The PDK used here is IHP SG13G2 with a modified .lib file: the timing, capacitance and power values were changed, while the .lef, .gds and wire RC files are unchanged. All results below are for the modified .lib, and differ from what the original PDK gives.

### src/rtl/envelope_pkg.sv
// Shared types and helpers for the envelope follower: FSM states, the
// default accumulator fraction and the smoothing step rule.
package envelope_pkg;

    typedef enum logic [1:0] {
        IDLE    = 2'd0,
        ATTACK  = 2'd1,
        HOLD    = 2'd2,
        RELEASE = 2'd3
    } env_state_t;

    localparam int ACC_FRAC_DEF = 8;

    // One smoothing step toward the target: diff >>> shift, but never zero
    // while diff is nonzero, so the accumulator always lands exactly on target.
    function automatic logic signed [31:0] env_step(input logic signed [31:0] diff,
                                                    input logic [3:0]         shift);
        logic signed [31:0] step;
        step = diff >>> shift;
        if (step == 32'sd0 && diff != 32'sd0) begin
            step = (diff < 32'sd0) ? -32'sd1 : 32'sd1;
        end
        return step;
    endfunction

endpackage

### src/rtl/abs_sat.sv
// Stage 1 of the envelope follower: registered saturating magnitude of the
// signed input sample, truncated to the envelope width.
module abs_sat
    import envelope_pkg::*;
#(
    parameter int DW    = 16,
    parameter int ENV_W = 9
) (
    input  logic                 clk_i,
    input  logic                 arst_n_i,
    input  logic                 valid_i,
    input  logic signed [DW-1:0] data_i,
    output logic                 valid_o,
    output logic [ENV_W-1:0]     mag_o
);

    localparam logic signed [DW-1:0] MIN_S = {1'b1, {(DW-1){1'b0}}};
    localparam logic signed [DW-1:0] MAX_S = {1'b0, {(DW-1){1'b1}}};

    logic             valid_q, valid_d;
    logic [ENV_W-1:0] mag_q, mag_d;
    logic [DW-1:0]    abs_v;

    // Magnitude with the most negative code clamped, then keep the top ENV_W
    // bits below the sign position.
    always_comb begin
        abs_v = data_i;
        if (data_i == MIN_S) begin
            abs_v = MAX_S;
        end else if (data_i[DW-1]) begin
            abs_v = -data_i;
        end
        mag_d   = ENV_W'(abs_v >> (DW - 1 - ENV_W));
        valid_d = valid_i;
    end

    // Stage-1 pipeline register.
    // NOTE: clocked state uses non-blocking assignments so every flop samples
    // the pre-edge values regardless of statement order.
    always_ff @(posedge clk_i or negedge arst_n_i) begin
        if (!arst_n_i) begin
            valid_q <= 1'b0;
            mag_q   <= '0;
        end else begin
            valid_q <= valid_d;
            mag_q   <= mag_d;
        end
    end

    assign valid_o = valid_q;
    assign mag_o   = mag_q;

endmodule

### src/rtl/envelope_follower.sv
// Envelope follower: recovers a 9-bit gain envelope from audio with attack,
// hold and release ballistics, plus a hysteretic noise-gate flag.
module envelope_follower
    import envelope_pkg::*;
#(
    parameter int DW           = 16,
    parameter int ENV_W        = 9,
    parameter int ACC_FRAC     = ACC_FRAC_DEF,
    parameter int HOLD_SAMPLES = 64
) (
    input  logic                 clk_i,
    input  logic                 arst_n_i,
    input  logic                 sample_tick_i,
    input  logic                 enable_i,
    input  logic signed [DW-1:0] data_i,
    input  logic [3:0]           attack_shift_i,
    input  logic [3:0]           release_shift_i,
    input  logic [ENV_W-1:0]     threshold_i,
    output logic [ENV_W-1:0]     env_o,
    output logic                 env_valid_o,
    output logic                 gate_o
);

    localparam int ACC_W = ENV_W + ACC_FRAC;
    localparam int HCW   = (HOLD_SAMPLES > 0) ? $clog2(HOLD_SAMPLES + 1) : 1;

    logic             s1_valid;
    logic [ENV_W-1:0] s1_mag;
    logic [ACC_W-1:0] tgt;

    logic [ACC_W-1:0] acc_q, acc_d;
    env_state_t       state_q, state_d;
    logic [HCW-1:0]   hold_q, hold_d;
    logic             valid_q, valid_d;
    logic             gate_q, gate_d;

    logic signed [ACC_W:0] diff;
    logic                  rises;
    logic [ACC_W-1:0]      acc_att, acc_rel;
    logic [ENV_W-1:0]      env_next;

    abs_sat #(
        .DW    (DW),
        .ENV_W (ENV_W)
    ) u_abs_sat (
        .clk_i    (clk_i),
        .arst_n_i (arst_n_i),
        .valid_i  (sample_tick_i),
        .data_i   (data_i),
        .valid_o  (s1_valid),
        .mag_o    (s1_mag)
    );

    assign tgt = {s1_mag, {ACC_FRAC{1'b0}}};

    // Candidate accumulator values for an attack step and a release step.
    always_comb begin
        diff    = $signed({1'b0, tgt}) - $signed({1'b0, acc_q});
        rises   = tgt > acc_q;
        acc_att = acc_q + ACC_W'(env_step(32'(diff), attack_shift_i));
        acc_rel = acc_q + ACC_W'(env_step(32'(diff), release_shift_i));
    end

    // Ballistics FSM, accumulator and gate update on each stage-2 valid.
    // NOTE: every variable gets a default first so no path leaves one
    // unassigned, which would otherwise infer a latch.
    always_comb begin
        acc_d    = acc_q;
        state_d  = state_q;
        hold_d   = hold_q;
        gate_d   = gate_q;
        valid_d  = s1_valid;
        env_next = '0;
        if (!enable_i) begin
            acc_d   = '0;
            state_d = IDLE;
            hold_d  = '0;
            gate_d  = 1'b0;
        end else if (s1_valid) begin
            case (state_q)
                IDLE: begin
                    if (rises) begin
                        state_d = ATTACK;
                        acc_d   = acc_att;
                    end
                end
                ATTACK: begin
                    if (rises) begin
                        acc_d = acc_att;
                    end else if (HOLD_SAMPLES == 0) begin
                        state_d = RELEASE;
                    end else begin
                        state_d = HOLD;
                        hold_d  = HCW'(HOLD_SAMPLES);
                    end
                end
                HOLD: begin
                    if (rises) begin
                        state_d = ATTACK;
                        acc_d   = acc_att;
                    end else begin
                        hold_d = hold_q - HCW'(1);
                        if (hold_q <= HCW'(1)) begin
                            state_d = RELEASE;
                        end
                    end
                end
                RELEASE: begin
                    if (rises) begin
                        state_d = ATTACK;
                        acc_d   = acc_att;
                    end else begin
                        acc_d = acc_rel;
                        if (acc_rel == '0) begin
                            state_d = IDLE;
                        end
                    end
                end
                default: begin
                    state_d = IDLE;
                    acc_d   = '0;
                end
            endcase
            env_next = acc_d[ACC_W-1 -: ENV_W];
            if (env_next >= threshold_i) begin
                gate_d = 1'b1;
            end else if (env_next < (threshold_i >> 1)) begin
                gate_d = 1'b0;
            end
        end
    end

    // Stage-2 state register.
    always_ff @(posedge clk_i or negedge arst_n_i) begin
        if (!arst_n_i) begin
            acc_q   <= '0;
            state_q <= IDLE;
            hold_q  <= '0;
            valid_q <= 1'b0;
            gate_q  <= 1'b0;
        end else begin
            acc_q   <= acc_d;
            state_q <= state_d;
            hold_q  <= hold_d;
            valid_q <= valid_d;
            gate_q  <= gate_d;
        end
    end

    assign env_o       = acc_q[ACC_W-1 -: ENV_W];
    assign env_valid_o = valid_q;
    assign gate_o      = gate_q;

endmodule
### config.mk
export PLATFORM = ihp-sg13g2
export DESIGN_NAME = envelope_follower
export DESIGN_NICKNAME = d
export VERILOG_FILES = /design/src/rtl/envelope_pkg.sv /design/src/rtl/abs_sat.sv /design/src/rtl/envelope_follower.sv
export SDC_FILE = /design/constraint.sdc
export NUM_CORES = 1
export LEC_CHECK = 0
export BUFFER_PORTS_ARGS = -buffer_cell sg13g2_buf_2
export CAP_MARGIN = 10
export CORE_MARGIN = 25
export CORE_UTILIZATION = 32
export CTS_BUF_LIST = sg13g2_buf_16
export CTS_CLUSTER_DIAMETER = 120
export DETAILED_ROUTE_END_ITERATION = 16
export GPL_TIMING_DRIVEN = 1
export LIB_FILES = /design/modified/sg13g2_stdcell_typ_1p20V_25C.lib
export PLACE_DENSITY_LB_ADDON = 0.2
export SYNTH_ARGS = -nofsm -noshare
export SYNTH_HDL_FRONTEND = slang
export SYNTH_SLANG_ARGS = --single-unit
### constraint.sdc
create_clock -name clk_i -period 5.2 [get_ports clk_i]
set_input_delay 1.04 -clock clk_i [delete_from_list [all_inputs] [get_ports clk_i]]
set_output_delay 1.04 -clock clk_i [all_outputs]
set_load 0.1 [all_outputs]
### ihp-sg13g2_excerpts/config.mk
# From ihp-sg13g2/config.mk (excerpt)
# A value set with ?= is a default, which the design's own settings replace.
export DONT_USE_CELLS += \
sg13g2_lgcp_1 \
sg13g2_sighold \
sg13g2_slgcp_1 \
sg13g2_dfrbp_2
export MIN_ROUTING_LAYER    ?= Metal2
export MAX_ROUTING_LAYER    ?= Metal5
### ihp-sg13g2_excerpts/tech.lef
# From ihp-sg13g2/lef/sg13g2_tech.lef (excerpt)
LAYER Metal2
  TYPE ROUTING ;
  DIRECTION VERTICAL ;
  PITCH 0.48 ;
  WIDTH 0.20 ;
END Metal2
LAYER Metal3
  TYPE ROUTING ;
  DIRECTION HORIZONTAL ;
  PITCH 0.42 ;
  WIDTH 0.20 ;
END Metal3
LAYER Metal4
  TYPE ROUTING ;
  DIRECTION VERTICAL ;
  PITCH 0.48 ;
  WIDTH 0.20 ;
END Metal4
LAYER Metal5
  TYPE ROUTING ;
  DIRECTION HORIZONTAL ;
  PITCH 0.42 ;
  WIDTH 0.20 ;
END Metal5
# From ihp-sg13g2/lef/sg13g2_stdcell.lef (excerpt)
SITE CoreSite
  CLASS CORE ;
  SIZE 0.48 BY 3.78 ;
END CoreSite
### ihp-sg13g2_excerpts/setRC.tcl
# From ihp-sg13g2/setRC.tcl (excerpt)
# kohm/um and pF/um, for estimates until the routed wires are extracted.
set_layer_rc -layer Metal2 -resistance 2.53519E-03 -capacitance 1.69121E-04
set_layer_rc -layer Metal3 -resistance 1.54329E-03 -capacitance 1.82832E-04
set_layer_rc -layer Metal4 -resistance 6.31424E-04 -capacitance 1.66454E-04
set_layer_rc -layer Metal5 -resistance 6.84051E-04 -capacitance 8.57431E-05
set_wire_rc -signal -resistance 2.07259E-03 -capacitance 1.73072E-04
set_wire_rc -clock -resistance 2.48603E-03 -capacitance 1.44812E-04
### ihp-sg13g2_excerpts/modified/cells.lib
/* modified .lib (not the original values) */
/* Excerpt of the modified library that the flow read. It holds, for a selection of cell families,
   the type with the most instances after synthesis of run 1. It also covers part of the worst setup
   path after synthesis of run 1. Some of that path's arcs have their delay table, with only the
   index points near the path's slews and loads. Of an arc's conditions, only those that set its
   delay on the path are kept. Further tables are examples, with their first few index points only.
   Other cells, attributes and tables are omitted. */
/* /design/modified/sg13g2_stdcell_typ_1p20V_25C.lib (modified) */
library (sg13g2_stdcell_typ_1p20V_25C) {
  delay_model : table_lookup;
  capacitive_load_unit (1,pf);
  leakage_power_unit : "1pW";
  time_unit : "1ns";
  voltage_unit : "1V";
  input_threshold_pct_fall : 50;
  input_threshold_pct_rise : 50;
  nom_voltage : 1.2;
  output_threshold_pct_fall : 50;
  output_threshold_pct_rise : 50;
  slew_lower_threshold_pct_fall : 20;
  slew_lower_threshold_pct_rise : 20;
  slew_upper_threshold_pct_fall : 80;
  slew_upper_threshold_pct_rise : 80;
  power_lut_template (POWER_7x7ds1) {
    variable_1 : input_transition_time;
    variable_2 : total_output_net_capacitance;
  }
  lu_table_template (TIMING_DELAY_7x7ds1) {
    variable_1 : input_net_transition;
    variable_2 : total_output_net_capacitance;
  }
  power_lut_template (passive_POWER_7x1ds1) {
    variable_1 : input_transition_time;
  }
  cell (sg13g2_a21oi_1) {
    area : 9.072;
    cell_leakage_power : 93.8711;
    pin (Y) {
      direction : "output";
      function : "!((A1*A2)+B1)";
      timing () {
        related_pin : "A1";
        timing_sense : negative_unate;
        timing_type : combinational;
        cell_fall (TIMING_DELAY_7x7ds1) {
          index_1 ("0.0186, 0.0966");
          index_2 ("0.001, 0.0234, 0.039");
          values ( \
            "0.0418564, 0.142334, 0.210201", \
            "0.0727506, 0.186864, 0.255344" \
          );
        }
      }
    }
    pin (A1) {
      direction : "input";
      capacitance : 0.00289336;
      rise_capacitance : 0.00286648;
      fall_capacitance : 0.00292024;
    }
    pin (A2) {
      direction : "input";
      capacitance : 0.00292751;
      rise_capacitance : 0.00297199;
      fall_capacitance : 0.00288303;
    }
    pin (B1) {
      direction : "input";
      capacitance : 0.00276316;
      rise_capacitance : 0.00283085;
      fall_capacitance : 0.00269548;
    }
  }
  cell (sg13g2_and2_1) {
    area : 9.072;
    cell_leakage_power : 99.0792;
    pin (X) {
      direction : "output";
      function : "(A*B)";
      timing () {
        related_pin : "B";
        timing_sense : positive_unate;
        timing_type : combinational;
        cell_fall (TIMING_DELAY_7x7ds1) {
          index_1 ("0.0186, 0.0966");
          index_2 ("0.001, 0.0234");
          values ( \
            "0.0522281, 0.10027", \
            "0.082761, 0.131764" \
          );
        }
      }
    }
    pin (A) {
      direction : "input";
      capacitance : 0.00266969;
      rise_capacitance : 0.00267159;
      fall_capacitance : 0.00266778;
    }
    pin (B) {
      direction : "input";
      capacitance : 0.00266293;
      rise_capacitance : 0.00271897;
      fall_capacitance : 0.00260688;
    }
  }
  cell (sg13g2_buf_1) {
    area : 7.2576;
    cell_leakage_power : 91.5631;
    pin (X) {
      direction : "output";
      function : "A";
    }
    pin (A) {
      direction : "input";
      capacitance : 0.00226339;
      rise_capacitance : 0.00229273;
      fall_capacitance : 0.00223405;
    }
  }
  cell (sg13g2_buf_2) {
    area : 9.072;
    pin (X) {
      direction : "output";
      function : "A";
      timing () {
        related_pin : "A";
        timing_sense : positive_unate;
        timing_type : combinational;
        cell_fall (TIMING_DELAY_7x7ds1) {
          index_1 ("0.0186, 0.0966, 0.174");
          index_2 ("0.001, 0.0468");
          values ( \
            "0.052501, 0.105408", \
            "0.0837027, 0.137728", \
            "0.104217, 0.15988" \
          );
        }
      }
    }
    pin (A) {
      direction : "input";
      capacitance : 0.00261926;
      rise_capacitance : 0.002663;
      fall_capacitance : 0.00257552;
    }
  }
  cell (sg13g2_dfrbpq_1) {
    area : 48.9888;
    cell_leakage_power : 245.048;
    pin (Q) {
      direction : "output";
      function : "IQ";
      timing () {
        related_pin : "CLK";
        timing_sense : non_unate;
        timing_type : rising_edge;
        cell_rise (TIMING_DELAY_7x7ds1) {
          index_1 ("0.0186, 0.0966");
          index_2 ("0.001, 0.0234");
          values ( \
            "0.148496, 0.210478", \
            "0.184189, 0.246717" \
          );
        }
      }
    }
    pin (CLK) {
      direction : "input";
      capacitance : 0.00365598;
      rise_capacitance : 0.00391954;
      fall_capacitance : 0.00334848;
      internal_power () {
        rise_power (passive_POWER_7x1ds1) {
          index_1 ("0.0186, 0.0966");
          values ( \
            "0.0181168, 0.0174832" \
          );
        }
      }
    }
    pin (D) {
      direction : "input";
      capacitance : 0.0018739;
      rise_capacitance : 0.00186058;
      fall_capacitance : 0.00188723;
    }
    pin (RESET_B) {
      direction : "input";
      capacitance : 0.00671439;
      rise_capacitance : 0.0067275;
      fall_capacitance : 0.00670346;
    }
    ff (IQ,IQN) {
      clear : "RESET_B'";
      clocked_on : "CLK";
      next_state : "D";
    }
  }
  cell (sg13g2_inv_1) {
    area : 5.4432;
    cell_leakage_power : 52.2927;
    pin (Y) {
      direction : "output";
      function : "!(A)";
      timing () {
        related_pin : "A";
        timing_sense : negative_unate;
        timing_type : combinational;
        cell_rise (TIMING_DELAY_7x7ds1) {
          index_1 ("0.0186, 0.0966");
          index_2 ("0.001, 0.0234");
          values ( \
            "0.0211816, 0.0874438", \
            "0.0410284, 0.1312" \
          );
        }
      }
    }
    pin (A) {
      direction : "input";
      capacitance : 0.00260938;
      rise_capacitance : 0.00265647;
      fall_capacitance : 0.0025623;
    }
  }
  cell (sg13g2_mux2_1) {
    area : 18.144;
    cell_leakage_power : 113.316;
    pin (X) {
      direction : "output";
      function : "(!S*A0)+(S*A1)";
      timing () {
        related_pin : "S";
        timing_sense : negative_unate;
        timing_type : combinational;
        when : "(A0 * !A1)";
        cell_fall (TIMING_DELAY_7x7ds1) {
          index_1 ("0.0186, 0.0966");
          index_2 ("0.001, 0.0234");
          values ( \
            "0.0970249, 0.143279", \
            "0.120394, 0.166598" \
          );
        }
      }
    }
    pin (A0) {
      direction : "input";
      capacitance : 0.00308641;
      rise_capacitance : 0.00313354;
      fall_capacitance : 0.00303927;
    }
    pin (A1) {
      direction : "input";
      capacitance : 0.00320192;
      rise_capacitance : 0.00324886;
      fall_capacitance : 0.00315498;
    }
    pin (S) {
      direction : "input";
      capacitance : 0.00560584;
      rise_capacitance : 0.00565721;
      fall_capacitance : 0.00555447;
    }
  }
  cell (sg13g2_nand2_1) {
    area : 7.2576;
    cell_leakage_power : 38.9979;
    pin (Y) {
      direction : "output";
      function : "!(A*B)";
      internal_power () {
        related_pin : "B";
        rise_power (POWER_7x7ds1) {
          index_1 ("0.0186, 0.0966");
          index_2 ("0.001, 0.0234");
          values ( \
            "0.00266623, 0.00286789", \
            "0.00245771, 0.00268182" \
          );
        }
      }
    }
    pin (A) {
      direction : "input";
      capacitance : 0.00288593;
      rise_capacitance : 0.00292764;
      fall_capacitance : 0.00284422;
    }
    pin (B) {
      direction : "input";
      capacitance : 0.00297812;
      rise_capacitance : 0.00309603;
      fall_capacitance : 0.0028602;
    }
  }
  cell (sg13g2_nand4_1) {
    area : 10.8864;
    pin (Y) {
      direction : "output";
      function : "!(A*B*C*D)";
      timing () {
        related_pin : "B";
        timing_sense : negative_unate;
        timing_type : combinational;
        cell_fall (TIMING_DELAY_7x7ds1) {
          index_1 ("0.0186, 0.0966");
          index_2 ("0.001, 0.0234");
          values ( \
            "0.0762088, 0.266642", \
            "0.103902, 0.300911" \
          );
        }
      }
    }
    pin (A) {
      direction : "input";
      capacitance : 0.00287103;
      rise_capacitance : 0.00290247;
      fall_capacitance : 0.00283958;
    }
    pin (B) {
      direction : "input";
      capacitance : 0.00301034;
      rise_capacitance : 0.00310698;
      fall_capacitance : 0.00291369;
    }
    pin (C) {
      direction : "input";
      capacitance : 0.00302907;
      rise_capacitance : 0.00313842;
      fall_capacitance : 0.00291972;
    }
    pin (D) {
      direction : "input";
      capacitance : 0.00299934;
      rise_capacitance : 0.00312127;
      fall_capacitance : 0.00287742;
    }
  }
  cell (sg13g2_nor2_1) {
    area : 7.2576;
    cell_leakage_power : 43.9495;
    pin (Y) {
      direction : "output";
      function : "!(A+B)";
    }
    pin (A) {
      direction : "input";
      capacitance : 0.00337515;
      rise_capacitance : 0.00334352;
      fall_capacitance : 0.00340679;
    }
    pin (B) {
      direction : "input";
      capacitance : 0.00324016;
      rise_capacitance : 0.00332197;
      fall_capacitance : 0.00315833;
    }
  }
  cell (sg13g2_nor3_1) {
    area : 9.072;
    pin (Y) {
      direction : "output";
      function : "!(A+B+C)";
      timing () {
        related_pin : "C";
        timing_sense : negative_unate;
        timing_type : combinational;
        cell_rise (TIMING_DELAY_7x7ds1) {
          index_1 ("0.0186, 0.0966, 0.174, 0.3294");
          index_2 ("0.001, 0.0234");
          values ( \
            "0.043976, 0.204722", \
            "0.0639424, 0.228256", \
            "0.0771182, 0.252518", \
            "0.095544, 0.300369" \
          );
        }
      }
    }
    pin (A) {
      direction : "input";
      capacitance : 0.00334219;
      rise_capacitance : 0.00329684;
      fall_capacitance : 0.00338752;
    }
    pin (B) {
      direction : "input";
      capacitance : 0.00335471;
      rise_capacitance : 0.00334404;
      fall_capacitance : 0.00336539;
    }
    pin (C) {
      direction : "input";
      capacitance : 0.00321762;
      rise_capacitance : 0.00330356;
      fall_capacitance : 0.00313169;
    }
  }
  cell (sg13g2_o21ai_1) {
    area : 9.072;
    cell_leakage_power : 70.9184;
    pin (Y) {
      direction : "output";
      function : "!((A1+A2)*B1)";
      timing () {
        related_pin : "A2";
        timing_sense : negative_unate;
        timing_type : combinational;
        cell_fall (TIMING_DELAY_7x7ds1) {
          index_1 ("0.0186, 0.0966, 0.174");
          index_2 ("0.001, 0.0234");
          values ( \
            "0.0283121, 0.0962446", \
            "0.0450472, 0.121494", \
            "0.0541953, 0.142309" \
          );
        }
      }
      internal_power () {
        related_pin : "B1";
        rise_power (POWER_7x7ds1) {
          index_1 ("0.0186, 0.0966, 0.174");
          index_2 ("0.001, 0.0234");
          values ( \
            "0.0017434, 0.00227209", \
            "0.00158552, 0.00202911", \
            "0.00173816, 0.0018802" \
          );
        }
      }
    }
    pin (A1) {
      direction : "input";
      capacitance : 0.0034727;
      rise_capacitance : 0.00356811;
      fall_capacitance : 0.00337729;
    }
    pin (A2) {
      direction : "input";
      capacitance : 0.00344082;
      rise_capacitance : 0.00363337;
      fall_capacitance : 0.00324827;
    }
    pin (B1) {
      direction : "input";
      capacitance : 0.00330592;
      rise_capacitance : 0.00339861;
      fall_capacitance : 0.00321323;
    }
  }
  cell (sg13g2_or2_1) {
    area : 9.072;
    cell_leakage_power : 57.4475;
    pin (X) {
      direction : "output";
      function : "(A+B)";
      timing () {
        related_pin : "A";
        timing_sense : positive_unate;
        timing_type : combinational;
        cell_rise (TIMING_DELAY_7x7ds1) {
          index_1 ("0.0186, 0.0966, 0.174");
          index_2 ("0.001, 0.0234");
          values ( \
            "0.045657, 0.0990962", \
            "0.0757596, 0.129623", \
            "0.0951726, 0.14974" \
          );
        }
      }
    }
    pin (A) {
      direction : "input";
      capacitance : 0.00212313;
      rise_capacitance : 0.002115;
      fall_capacitance : 0.00213124;
    }
    pin (B) {
      direction : "input";
      capacitance : 0.00197552;
      rise_capacitance : 0.00202011;
      fall_capacitance : 0.00193093;
    }
  }
  cell (sg13g2_xnor2_1) {
    area : 14.5152;
    cell_leakage_power : 136.337;
    pin (Y) {
      direction : "output";
      function : "!(A^B)";
    }
    pin (A) {
      direction : "input";
      capacitance : 0.00567801;
      rise_capacitance : 0.00571153;
      fall_capacitance : 0.00564449;
    }
    pin (B) {
      direction : "input";
      capacitance : 0.00513919;
      rise_capacitance : 0.00516071;
      fall_capacitance : 0.00511768;
    }
  }
  cell (sg13g2_xor2_1) {
    area : 14.5152;
    pin (X) {
      direction : "output";
      function : "(A^B)";
      timing () {
        related_pin : "B";
        timing_sense : positive_unate;
        timing_type : combinational;
        when : "!A";
        cell_fall (TIMING_DELAY_7x7ds1) {
          index_1 ("0.0186, 0.0966");
          index_2 ("0.001, 0.0234, 0.039");
          values ( \
            "0.0672005, 0.117757, 0.146966", \
            "0.0931077, 0.144863, 0.174322" \
          );
        }
      }
    }
    pin (A) {
      direction : "input";
      capacitance : 0.00580272;
      rise_capacitance : 0.00587179;
      fall_capacitance : 0.00573365;
    }
    pin (B) {
      direction : "input";
      capacitance : 0.00518697;
      rise_capacitance : 0.00526894;
      fall_capacitance : 0.00510499;
    }
  }
}
# results with the modified .lib
# After elaboration in Yosys (flattened, before gate mapping)
# Index checks and enable logic that the tools add are counted.
[op_classes]
reduce_logical = 12
n_mux = 30
n_shift = 2
magnitude_cmp = 5
addsub = 5
n_eq_ne = 13
[ops]
columns = ["cell", "n"]
rows = [
  ["$mux W17", 9],
  ["$logic_not A32 Y1", 2],
  ["$sshr A18 B4 Y32", 2],
  ["$add A17 B17 Y17", 2],
  ["$pmux W17 S2", 1],
  ["$reduce_bool A32 Y1", 1],
  ["$mux W15", 2],
  ["$mux W7", 4],
  ["$lt A18 B1 Y1 const B", 1],
  ["$sub A17 B17 Y18", 1],
  ["$gt A17 B17 Y1", 1],
  ["$logic_not A17 Y1", 1],
  ["$eq A16 B16 Y1 const B", 1],
  ["$mux W2", 8],
  ["$neg A15 Y15", 1],
  ["$pmux W7 S2", 1],
  ["$ge A9 B9 Y1", 1],
  ["$lt A9 B8 Y1", 1],
  ["$ne A3 B3 Y1 const B", 3],
  ["$ne A4 B4 Y1 const B", 2],
  ["$pmux W2 S4", 1],
  ["$le A7 B1 Y1 const B", 1],
  ["$sub A7 B1 Y7 const B", 1],
  ["$ne A3 B1 Y1 const B", 2],
  ["11 further kinds", 17],
]
[word_totals]
output_inout_bits = 11
word_cells = 75
ff_bits = 38

# Logic depth before layout (Yosys ltp)
# Gate-level depths: netlist of run 1.
[depth]
ltp_word = 15
depth_mapped = 38

# By module
# From an unflattened synthesis of run 1, not the netlist that was laid out.
[unflattened]
hier_cells = 1692
area_unflattened_um2 = 18322.0
[modules_own_cells]
columns = ["module", "area_per_inst_um2", "cells_each", "instances"]
rows = [
  ["envelope_follower", 17311.5, 1625, 1],
  ["abs_sat", 1010.5, 67, 1],
]

# Worst setup path before layout of run 1
# Ideal clock, no wire load.
[synth_path]
path_type = "input-to-reg"
startpoint = "input release_shift_i[0]"
endpoint = "register gate_q (netlist: gate_o)"
t_required_ns = 5.071
slack_ns = 0.883
cell_stages = 32
arrival_ns = 4.188
setup_ns = 0.129
cell_sequence = "buf_1 -> buf_2 -> buf_2 -> a21oi_1 -> a22oi_1 -> nand3_1 -> nor3_1 -> o21ai_1 -> and2_1 -> o21ai_1 -> buf_4 -> nand4_1 -> nor3_2 -> a21oi_2 -> nor4_2 -> or3_1 -> nand4_1 -> a221oi_1 -> buf_4 -> a21o_1 -> buf_4 -> nand4_1 -> nand3_1 -> buf_4 -> mux2_1 -> nor3_1 -> a22oi_1 -> buf_2 -> xor2_1 -> a21oi_1 -> a21o_1 -> nand4_1"
[synth_between]
elab_chain_cells = 13
word_cells_on_any_way = 16
[synth_rtl]
columns = ["item", "line", "source"]
rows = [
  ["start, declared", "envelope_follower.sv:17", "input logic [3:0] release_shift_i,"],
  ["$sshr A18 B4 Y32 (*)", "envelope_pkg.sv:19", "step = diff >>> shift;"],
  ["$logic_not A32 Y1", "envelope_pkg.sv:20", "if (step == 32'sd0 && diff != 32'sd0) begin"],
  ["$logic_and A1 B1 Y1", "envelope_pkg.sv:20", ""],
  ["$mux W17 (*)", "envelope_pkg.sv:20", ""],
  ["$add A17 B17 Y17 (*)", "envelope_follower.sv:61", "acc_rel = acc_q + ACC_W'(env_step(32'(diff), release_shift_i));"],
  ["$mux W17 (*)", "envelope_follower.sv:109", "if (rises) begin"],
  ["$pmux W17 S2 (*)", "envelope_follower.sv:80", "case (state_q)"],
  ["$mux W17 (*)", "envelope_follower.sv:79", "end else if (s1_valid) begin"],
  ["$mux W17 (*)", "envelope_follower.sv:74", "if (!enable_i) begin"],
  ["$ge A9 B9 Y1", "envelope_follower.sv:125", "if (env_next >= threshold_i) begin"],
  ["$mux W1", "envelope_follower.sv:125", ""],
  ["$mux W1", "envelope_follower.sv:79", ""],
  ["$mux W1", "envelope_follower.sv:74", ""],
  ["end signal, assigned", "envelope_follower.sv:146", "gate_q <= gate_d;"],
  ["end, declared", "envelope_follower.sv:35", "logic gate_q, gate_d;"],
]
# Mark *: on every way between the ends. The rest lies on a longest branch, timed or not. The select of a mux whose other input is x is not followed.
# A chain may end at the register's enable or synchronous reset.

# Final worst setup path of run 1
# Ends and elaborated chain as after synthesis.

# Cells and area after synthesis of run 1, for the excerpt's cell types
[synth_cells_by_type]
columns = ["lib_cell", "n", "area_um2"]
rows = [
  ["nand2_1", 172, 1248.3],
  ["nor2_1", 172, 1248.3],
  ["o21ai_1", 151, 1369.9],
  ["buf_1", 139, 1008.8],
  ["a21oi_1", 108, 979.8],
  ["nor3_1", 85, 771.1],
  ["inv_1", 57, 310.3],
  ["xnor2_1", 47, 682.2],
  ["buf_2", 47, 426.4],
  ["nand4_1", 45, 489.9],
  ["and2_1", 40, 362.9],
  ["dfrbpq_1", 38, 1861.6],
  ["mux2_1", 28, 508.0],
  ["or2_1", 26, 235.9],
  ["xor2_1", 19, 275.8],
  ["types not in the excerpt (20)", 546, 6853.1],
  ["total", 1720, 18632.1],
]

# Cell delays on the worst setup path before layout of run 1
# Ideal clock, no wire load.
[synth_path_start]
path_type = "input-to-reg"
input_arrival_ns = 1.0400
[synth_path_arcs]
columns = ["lib_cell", "arc", "edge_in_out", "input_slew_ns", "fanout", "load_pF", "cell_delay_ns"]
rows = [
  ["buf_1", "A->X", "rise->rise", 0.0000, 6, 0.0197, 0.0830],
  ["buf_2", "A->X", "rise->rise", 0.0764, 10, 0.0386, 0.1221],
  ["buf_2", "A->X", "rise->rise", 0.0763, 10, 0.0322, 0.1136],
  ["a21oi_1", "A1->Y", "rise->fall", 0.0659, 1, 0.0028, 0.0693],
  ["a22oi_1", "B1->Y", "fall->rise", 0.0481, 1, 0.0031, 0.0860],
  ["nand3_1", "C->Y", "rise->fall", 0.0746, 3, 0.0096, 0.1383],
  ["nor3_1", "C->Y", "fall->rise", 0.1122, 2, 0.0069, 0.1108],
  ["o21ai_1", "A2->Y", "rise->fall", 0.1093, 2, 0.0055, 0.0622],
  ["and2_1", "B->X", "fall->fall", 0.0402, 3, 0.0093, 0.0785],
  ["o21ai_1", "A2->Y", "fall->rise", 0.0344, 1, 0.0039, 0.0610],
  ["buf_4", "A->X", "rise->rise", 0.0553, 8, 0.0269, 0.0962],
  ["nand4_1", "A->Y", "rise->fall", 0.0387, 2, 0.0099, 0.1450],
  ["[8 not listed]", "n/a", "n/a", "n/a", "n/a", "n/a", "n/a"],
  ["buf_4", "A->X", "rise->rise", 0.0342, 4, 0.0115, 0.0756],
  ["nand4_1", "B->Y", "rise->fall", 0.0256, 3, 0.0087, 0.1446],
  ["nand3_1", "B->Y", "fall->rise", 0.1498, 1, 0.0039, 0.0848],
  ["buf_4", "A->X", "rise->rise", 0.0620, 6, 0.0238, 0.0971],
  ["mux2_1", "S->X", "rise->fall", 0.0364, 1, 0.0031, 0.1068],
  ["nor3_1", "C->Y", "fall->rise", 0.0252, 1, 0.0030, 0.0604],
  ["a22oi_1", "B1->Y", "rise->fall", 0.0631, 1, 0.0026, 0.0647],
  ["buf_2", "A->X", "fall->fall", 0.0487, 3, 0.0131, 0.0786],
  ["xor2_1", "B->X", "fall->fall", 0.0293, 2, 0.0061, 0.0824],
  ["a21oi_1", "A1->Y", "fall->rise", 0.0486, 1, 0.0026, 0.0703],
  ["a21o_1", "B1->X", "rise->rise", 0.0532, 1, 0.0031, 0.0788],
  ["nand4_1", "B->Y", "rise->fall", 0.0310, 1, 0.0019, 0.0882],
]
[synth_capture]
arrival_ns = 4.1883
t_required_ns = 5.0713
slack_ns = 0.8830

# results with the modified .lib
==> results of run 1 <==
==> registers in the layout, summed over array words and instances (netlist names) <==
| signal | cells |
|---|---|
| acc_q | 17 |
| env_valid_o | 1 |
| gate_o | 1 |
| hold_q | 7 |
| state_q | 2 |
| u_abs_sat.mag_o | 9 |
| u_abs_sat.valid_o | 1 |
==> synthesized netlist by cell type <==
cell type  instances
nor4_2             8
nand3b_1          17
nand2_1          172
inv_1             57
mux4_1             7
or2_1             26
or3_1             16
a21o_1            55
buf_2             47
xor2_1            19
nand3_1           95
nand2b_1          38
a221oi_1          59
a21oi_1          108
dfrbpq_1          38
buf_1            139
and4_1            18
mux2_1            28
nor3_1            85
nand2_2            1
nor2b_1           28
and2_1            40
a21oi_2            9
nand4_1           45
and3_1            18
buf_4             46
or4_1              8
nor2_1           172
a22oi_1           46
o21ai_1          151
nor3_2             6
inv_2              3
xnor2_1           47
nor4_1            52
buf_8             16
==> final cells by class <==
class                           count  share of cell area (%)
Multi-Input combinational cell   1374                    75.9
Sequential cell                    38                    10.1
Timing Repair Buffer              233                    9.85
Clock buffer                        9                    2.22
Inverter                           60                    1.81
Clock inverter                      2                  0.0592
==> through the flow <==
step | hold WS, ps | instances | power (mW) | utilization (%)
floorplan | 183 | 1720 | 3.53 | -
global placement | 303 | 1688 | 3.98 | 31.1
detailed placement | 303 | 1688 | 3.98 | 31.1
CTS | 309 | 1699 | 4.48 | 31.8
global route | 334 | 1716 | 4.88 | 32.1
finish | 308 | 1716 | 4.59 | 32.1
==> layer usage <==
layer   global-route usage, %  vias to the layer above  part of all wire (%)
Metal1                      -                     6058                     -
Metal2                   19.8                     6032                    46
Metal3                   15.1                      513                    48
Metal4                  0.192                       24                   5.6
Metal5                 0.0243                        -                  0.32
==> repair_timing <==
item                                   in CTS  in global routing
setup buffers                               0                 17
setup endpoints to repair                   0                  6
endpoints found under the hold margin       0                  0
hold buffers                                0                  0
resized for setup                           0                  3
==> kinds of logic after synthesis <==
kind of cell / Yosys count / synth area share (%)
compound gates: 428 / 24.3
xor+xnor: 66 / 5.14
buf+inv: 308 / 15.1
flops: 38 / 9.99
mux: 35 / 4.16
simple gates: 845 / 41.3
==> power by group <==
group / internal, mW / total [mW] / switching (mW)
combinational: 1.26 / 3.27 / 2.01
clock: 0.356 / 0.479 / 0.122
sequential: 0.767 / 0.835 / 0.0683
==> critical path: cells and delay by family <==
kind            cells  cell delay, ps
buf+inv             5             680
mux                 1             140
compound gates     14            1860
simple gates        9            1220
==> layout by cell type, fill, tap and decap left out, types with 37 or more instances in the layout <==
cell	count
a22oi_1	46
buf_1	176
dfrbpq_1	37
a221oi_1	59
nor3_1	85
nand2_1	172
nor4_1	52
a21oi_1	107
buf_2	54
nand3_1	95
nand2b_1	38
inv_1	59
o21ai_1	151
a21o_1	55
nand4_1	45
and2_1	40
xnor2_1	47
nor2_1	172
==> path summary, 6_finish.rpt <==
kind / cells past startpoint / start / slack (ps) / to
min in group asynchronous: 1 / arst_n_i / 1100 / hold_q[1]
worst max register to register: 30 / acc_q[1] / 380 / gate_o
worst min register to register: 2 / hold_q[5] / 310 / hold_q[5]
worst min-delay path: 2 / hold_q[5] / 310 / hold_q[5]
max in group asynchronous: 3 / arst_n_i / 3470 / acc_q[2]
worst max-delay path: 29 / release_shift_i[0] / 290 / gate_o
==> metrics.txt, run 1 <==
Post-Route Setup TNS=0 ps; fin. max-slew vios=0; Final #Nets=about 1,800; drc violations=0; port bufs=47; status=complete, no violations; Highest Clock Rate=roughly 0.20 GHz; first-pass GRT wire length=between 80,000 and 90,000 microns; die extent in x=between 200 and 300 microns; largest area contributor in the netlist=dfrbpq_1; Warnings, synthesis=1; Setup CP Type=primary input to flip-flop; CP arrival=around 4900 ps; max-fanout violation count=0; total CTS buffers=9; total track usage=under 10%; clock latency on the worst-skew pair=roughly 150 ps; Critical Path Start Type=primary input; Worst-Margin Slew=between 500 and 600 ps; n_taps=0; area added between synthesis and finish=-1.30%; Seq cells post-synth=38; Die ar.=around 0.085 sq mm; sequential area share after synthesis=about a tenth; FF/Latch Area=0.00186 sq mm; io pins=48; clock tree from TritonCTS=built; die height=between 200 and 300 microns; RSZ-0062 raised after global routing=false; Worst EP required=5210 ps; Pleak=1840 nW; WL/cell=around 33 microns; Routed WL=57,500 microns; final setup fails=0; core area=0.0573 sq mm; multi-input logic area=between 0.01 and 0.015 sq mm; via/cell ratio=roughly 7.4; row count=63; Worst Hold Class=flip-flop to flip-flop; diode count=0; top post-synthesis cells by area=dfrbpq_1 10%, o21ai_1 7.4%, nand2_1 6.7%; Max Clock Skew=6.17 ps; root cell of the clock tree=buf_16; final worst-path setup slack=294 ps; post-synth top area share=under 10%; DP Area=approximately 0.018 sq mm; vias=between 10,000 and 15,000; Antenna Violating Nets Remaining=0; total grt overflow=0; area of the mapped netlist=approximately 0.019 sq mm; power per standard cell area=249 mW/mm^2; Max VDD drop=between 3000 and 4000 uV; syn nets=1,757; initial antenna violation count=0; final hold vios=0; # fillers=between 4,000 and 5,000; Worst Setup End Kind=flip-flop; Avg Cell Area, Syn=around 11 sq um; Metal4 WL post-DR=3250 microns; detailed-routing wirelength on Metal2=26,400 microns; critical path peak fanout=8; Initial Utilization=between 30% and 40%; max_cap viols=0; HPWL Detailed=between 40,000 and 50,000 microns; slowest CP cell=a221oi_1; vias in the first global route=between 10,000 and 15,000; Setup WS pre-CTS=28.3 ps; largest net degree at the start of global routing=9; Metal3 WL=around 28,000 microns; Unique masters post-synth=35; routability cong.=0.569; Slew HR=between 70% and 80%; H-Tree Depth=3; final worst-path cycle share=between 90% and 100%; clock tree buffer depth=2; share of cells above drive strength 1=about 5.5%; Mapped Cells=about 1,700; drt pass-1 iters=5; fin crit period=4910 ps; Sink Count=38; Critical Path Max Stage Delay=around 280 ps; clock transition at the registers of the reported paths=20 ps; Initial DRC Count=between 900 and 1,000; Design Area, Final=between 0.015 and 0.02 sq mm
(Power assumes the default switching activity.)
==> run 2: changes to the inputs <==
- CAP_MARGIN: 10 -> 20
- clock period: 5.2 -> 4.7 ns (I/O delays scaled with it)
# results with the modified .lib
==> run 2 against run 1 <==
Die area did not move. Clock power rose by 13%. Hold slack got worse by 21 ps. Design area rose by 5.3%. Clock-buffer cell count did not move. Critical path depth rose by 1. Total power rose by 18%. Global-route usage barely moved. Highest routed layer unchanged.
==> metrics.txt, run 2 (synthesis gave the netlist of run 1 again) <==
Top reg by flops=acc_q (unchanged); row count=63 (unchanged); largest net degree at the start of global routing=9 (unchanged); fin crit period=4500 ps; Max VDD drop=9150 uV (was 3830 uV); Hold Buf Count CTS=0 (unchanged); total power draw=5.40 mW (was 4.59 mW); clock tree buffer depth=2 (unchanged); vias in the first global route=12,242 (was 12,058); status=complete, no violations (unchanged); clock latency on the worst-skew pair=140 ps (was 150 ps); core area=0.0573 sq mm (unchanged); max-fanout violation count=0 (unchanged); total CTS buffers=9 (unchanged); R2R cell count=31 (was 30); Max Clock Skew=4.47 ps (was 6.17 ps); WL/cell=31.6 microns (was 33.5 microns); clock tree from TritonCTS=built (unchanged); fin. max-slew vios=0 (unchanged); WP depth=30 (was 29); Sink Count=38 (unchanged); # fillers=4,045 (was 4,060); flop2flop setup slack=300 ps (was 380 ps); Final #Nets=1,861 (was 1,753); Worst Hold Class=flip-flop to flip-flop (unchanged); max_cap viols=0 (unchanged); Critical Path Start Type=primary input (unchanged); worst setup path startpoint=release_shift_i[0] (unchanged); worst setup path endpoint=state_q[0] (was gate_o); total grt overflow=0 (unchanged); drt pass-1 iters=5 (unchanged); final setup fails=0 (unchanged); Pleak=1800 nW (was 1840 nW); total track usage=8.69% (was 8.68%); die extent in x=291 microns (unchanged); placed insts=1,763 (was 1,688); Buf+Inv Stages, Crit Path=9 (was 5); FF-to-FF End=state_q[0] (was gate_o); Setup CP Type=primary input to flip-flop (unchanged); share of cells above drive strength 1=8.28% (was 5.54%); clock transition at the registers of the reported paths=20 ps (about the same); final worst-path setup slack=204 ps (was 294 ps); most frequent cells in the layout=251 x buf_1, 170 x nor2_1, 170 x nand2_1 (was 176 x buf_1, 172 x nor2_1, 172 x nand2_1); Antenna Violating Nets Remaining=0 (unchanged); area added between synthesis and finish=3.92% (was -1.30%); number of flip-flops under the largest register name=17 (unchanged); first-pass GRT wire length=85,900 microns (was 85,200 microns); diode count=0 (unchanged); origin of the critical flop-to-flop path=acc_q[7] (was acc_q[1]); HPWL Detailed=47,700 microns (was 47,500 microns); initial antenna violation count=0 (unchanged); Slew HR=81.4% (was 78.0%); final hold vios=0 (unchanged); H-Tree Depth=3 (unchanged); Worst EP required=4730 ps (was 5210 ps); die height=291 microns (unchanged); vias=13,026 (was 12,627); drc violations=0 (unchanged); Worst Setup End Kind=flip-flop (unchanged); CP arrival=4520 ps (was 4920 ps); power per standard cell area=279 mW/mm^2 (was 249 mW/mm^2); n_taps=0 (unchanged); Post-Layout Cell Count=1,824 (was 1,716); Initial Utilization=32.5% (unchanged); slowest CP cell=a221oi_1 (unchanged); via/cell ratio=7.14 (was 7.36); io pins=48 (unchanged); Critical Path Max Stage Delay=250 ps (was 280 ps); critical path peak fanout=8 (unchanged); CP top delay family=simple AND/OR/NAND/NOR gates (was compound AO/OA/AOI/OAI gates); port bufs=47 (unchanged); Highest Clock Rate=between 0.2 and 0.25 GHz; Routed WL=57,700 microns (was 57,500 microns); Worst-Margin Slew=466 ps (was 551 ps); root cell of the clock tree=buf_16 (unchanged); Setup WS pre-CTS=-59.8 ps (was 28.3 ps); Initial DRC Count=909 (was 985); Die ar.=0.0849 sq mm (unchanged); routability cong.=0.561 (was 0.569); most common cell after layout, fill and taps aside=buf_1 (unchanged); Worst path most repeated cell=buf_2; final worst-path cycle share=between 90% and 100%
run 2: layout make-up:
cell class | count | area (sq um) | area share (%)
clock buffer | 9 | 408 | 2.11
clock inverter | 2 | 10.9 | 0.0562
inverter | 60 | 337 | 1.74
multi-input combinational | 1374 | 14000 | 72.5
sequential | 38 | 1870 | 9.64
timing repair buffer | 341 | 2700 | 13.9
run 2: worst min path at each step:
stage	end	start	slack, ps	depth (start not counted)
after floorplan	env_valid_o	u_abs_sat.valid_o	180	0
after global placement	env_valid_o	u_abs_sat.valid_o	280	0
after detailed placement	env_valid_o	u_abs_sat.valid_o	280	0
after CTS	env_valid_o	u_abs_sat.valid_o	290	0
after global routing	env_valid_o	u_abs_sat.valid_o	300	0
final	env_valid_o	u_abs_sat.valid_o	290	0
run 2: timing repair:
action | CTS | global route
setup endpoints to repair | 1 | 8
pin swaps | 0 | 46
cloned | 0 | 0
resized for setup | 1 | 42
setup buffers | 0 | 50
run 2: routing by layer:
layer / GRT usage, % / routed length [microns] / vias to the layer above
Metal4: 0.622 / 3740 / 13
Metal5: 0 / 62 / -
Metal2: 19.9 / 26300 / 6187
Metal1: - / - / 6282
Metal3: 14.8 / 27600 / 544
run 2: per-stage QoR:
step	setup TNS [ps]	cell area, sq um	hold WS, ps	utilization, %
final	0	19400	287	33.8
after global placement	-19.2	18400	279	32.1
after detailed placement	-96.4	18400	276	32.1
after floorplan	0	18600	183	-
after global routing	-41.2	19400	304	33.8
after CTS	0	18800	286	32.9
run 2: power by group:
part,internal [mW],switching [mW]
Clock,0.395,0.147
Combinational,1.64,2.31
Sequential,0.850,0.0616
==> run 3: changes to the inputs <==
- PLACE_DENSITY: default -> 0.44
- PLACE_DENSITY_LB_ADDON: 0.2 -> default
# results with the modified .lib
==> run 3 against run 2 <==
Critical endpoint is now gate_o. Global-route usage is 0.13 points higher. Worst setup slack better by 28 ps. Final cell count is 0.27% lower. Clock power is 2% higher. Wire length is 1.1% higher. Register-to-register slack hardly changed.
==> metrics.txt, run 3 (synthesis gave the netlist of run 1 again) <==
Worst-Margin Slew=606 ps (was 466 ps); clock latency on the worst-skew pair=150 ps (was 140 ps); WL/cell=32.1 microns (was 31.6 microns); diode count=0 (unchanged); Combinational Power Share=72.7% (was 73.1%); fin. max-slew vios=0 (unchanged); Max Clock Skew=4.71 ps (was 4.47 ps); Initial DRC Count=1,060 (was 909); die extent in x=291 microns (unchanged); most common cell after layout, fill and taps aside=buf_1 (unchanged); Worst Hold Class=flip-flop to flip-flop (unchanged); Worst Hold End=hold_q[3] (was env_valid_o); status=complete, no violations (unchanged); routability cong.=0.534 (was 0.561); FF-to-FF End=gate_o (was state_q[0]); initial antenna violation count=0 (unchanged); final worst-path setup slack=231 ps (was 204 ps); Int Power=2.85 mW (was 2.88 mW); io pins=48 (unchanged); total CTS buffers=9 (unchanged); core area=0.0573 sq mm (unchanged); drc violations=0 (unchanged); final hold vios=0 (unchanged); R2R cell count=30 (was 31); Slew HR=75.8% (was 81.4%); Final #Nets=1,856 (was 1,861); Antenna Violating Nets Remaining=0 (unchanged); number of flip-flops under the largest register name=17 (unchanged); fin crit period=4470 ps (was 4500 ps); Buf+Inv Stages, Crit Path=7 (was 9); max-fanout violation count=0 (unchanged); drt pass-1 iters=5 (unchanged); power per standard cell area=276 mW/mm^2 (was 279 mW/mm^2); Critical Path Max Stage Delay=240 ps (was 250 ps); port bufs=47 (unchanged); Initial Utilization=32.5% (unchanged); area added between synthesis and finish=4.04% (was 3.92%); Hold Buf Count CTS=0 (unchanged); via/cell ratio=7.06 (was 7.14); Top reg by flops=acc_q (unchanged); Worst Setup End Kind=flip-flop (unchanged); Pleak=1800 nW (about the same); row count=63 (unchanged); Critical Path Start Type=primary input (unchanged); CP top delay family=simple AND/OR/NAND/NOR gates (unchanged); die height=291 microns (unchanged); largest net degree at the start of global routing=9 (unchanged); HPWL Detailed=48,400 microns (was 47,700 microns); vias in the first global route=12,411 (was 12,242); CP arrival=4480 ps (was 4520 ps); proportion of power drawn by the clock network=10.3% (was 10.0%); net switching power=2.50 mW (was 2.52 mW); share of cells above drive strength 1=9.29% (was 8.28%); critical path peak fanout=8 (unchanged); Die ar.=0.0849 sq mm (unchanged); first-pass GRT wire length=86,600 microns (was 85,900 microns); Max VDD drop=17,100 uV (was 9150 uV); Sink Count=38 (unchanged); total track usage=8.82% (was 8.69%); clock tree from TritonCTS=built (unchanged); most frequent cells in the layout=236 x buf_1, 170 x nor2_1, 167 x nand2_1 (was 251 x buf_1, 170 x nor2_1, 170 x nand2_1); total power draw=5.35 mW (was 5.40 mW); root cell of the clock tree=buf_16 (unchanged); switch share=46.8% (was 46.6%); clock tree buffer depth=2 (unchanged); max_cap viols=0 (unchanged); vias=12,840 (was 13,026); H-Tree Depth=3 (unchanged); Highest Clock Rate=0.224 GHz (was 0.222 GHz); Fin Hold WS=307 ps (was 287 ps); Routed WL=58,300 microns (was 57,700 microns); Setup CP Type=primary input to flip-flop (unchanged); clock transition at the registers of the reported paths=20 ps (about the same); final setup fails=0 (unchanged); final worst-path cycle share=95.1% (was 95.7%); min-delay src=hold_q[3] (was u_abs_sat.valid_o); n_taps=0 (unchanged); flop2flop setup slack=310 ps (was 300 ps); Setup WS pre-CTS=-61.0 ps (was -59.8 ps); slowest CP cell=nor2_1 (was a221oi_1); Reg power frac=17.0% (was 16.9%); fin util=33.9% (was 33.8%); Worst EP required=4710 ps (was 4730 ps); total grt overflow=0 (unchanged); hold depth=2 (was 0); Worst path most repeated cell=o21ai_1 (was buf_2); origin of the critical flop-to-flop path=acc_q[7] (unchanged)
-- run 3: area by class of cell --
class / instances / area [sq um]
Clock buffer: 9 / 408
Clock inverter: 2 / 10.9
Fill cell: 4031 / 37900
Inverter: 60 / 337
Multi-Input combinational cell: 1374 / 14100
Sequential cell: 38 / 1870
Timing Repair Buffer: 336 / 2660
-- run 3: worst reg2reg max path: cells and delay by family (launching register included) --
kind	cells	stage delay (ps)
simple gates	8	1190
compound gates	16	2240
flops	1	170
buf+inv	6	680
-- run 3: through the flow --
step	setup TNS (ps)	cell area, sq um	instances
2_1_floorplan	0	18600	1720
3_3_place_gp	-19.5	18400	1761
3_5_place_dp	-61.0	18400	1761
4_1_cts	0	18800	1772
5_1_grt	-39.6	19400	1819
6_report	0	19400	1819
-- run 3: repair_timing --
| action | in CTS | in global routing |
|---|---|---|
| resized for setup | 0 | 45 |
| endpoints found under the setup margin | 0 | 7 |
| setup buffers | 0 | 47 |
-- run 3: routing by layer --
metal / share of wire [%] / vias to the layer above / global-route usage [%] / routed length (microns)
Metal5: 0.19 / - / 0 / 108
Metal4: 6.2 / 14 / 0.374 / 3590
Metal3: 48 / 479 / 15.5 / 28200
Metal2: 45 / 6076 / 19.9 / 26400
Metal1: - / 6271 / - / -
-- run 3: power by group through the flow --
stage	Sequential (mW)	Clock, mW	Combinational (mW)
global route	0.919	0.571	4.22
global placement	0.915	0	3.65
floorplan	0.875	0	3.03
detailed placement	0.916	0	3.64
CTS	0.911	0.559	3.66
finish	0.911	0.552	3.89
-- run 3: worst max-delay path by stage --
stage / from / to / slack, ps / cells after the start
2_1_floorplan: release_shift_i[0] / gate_o / 480 / 32
3_3_place_gp: attack_shift_i[0] / gate_o / -20 / 27
3_5_place_dp: attack_shift_i[0] / gate_o / -60 / 27
4_1_cts: attack_shift_i[0] / gate_o / 100 / 27
5_1_grt: acc_q[8] / gate_o / -40 / 30
6_report: release_shift_i[0] / gate_o / 230 / 30
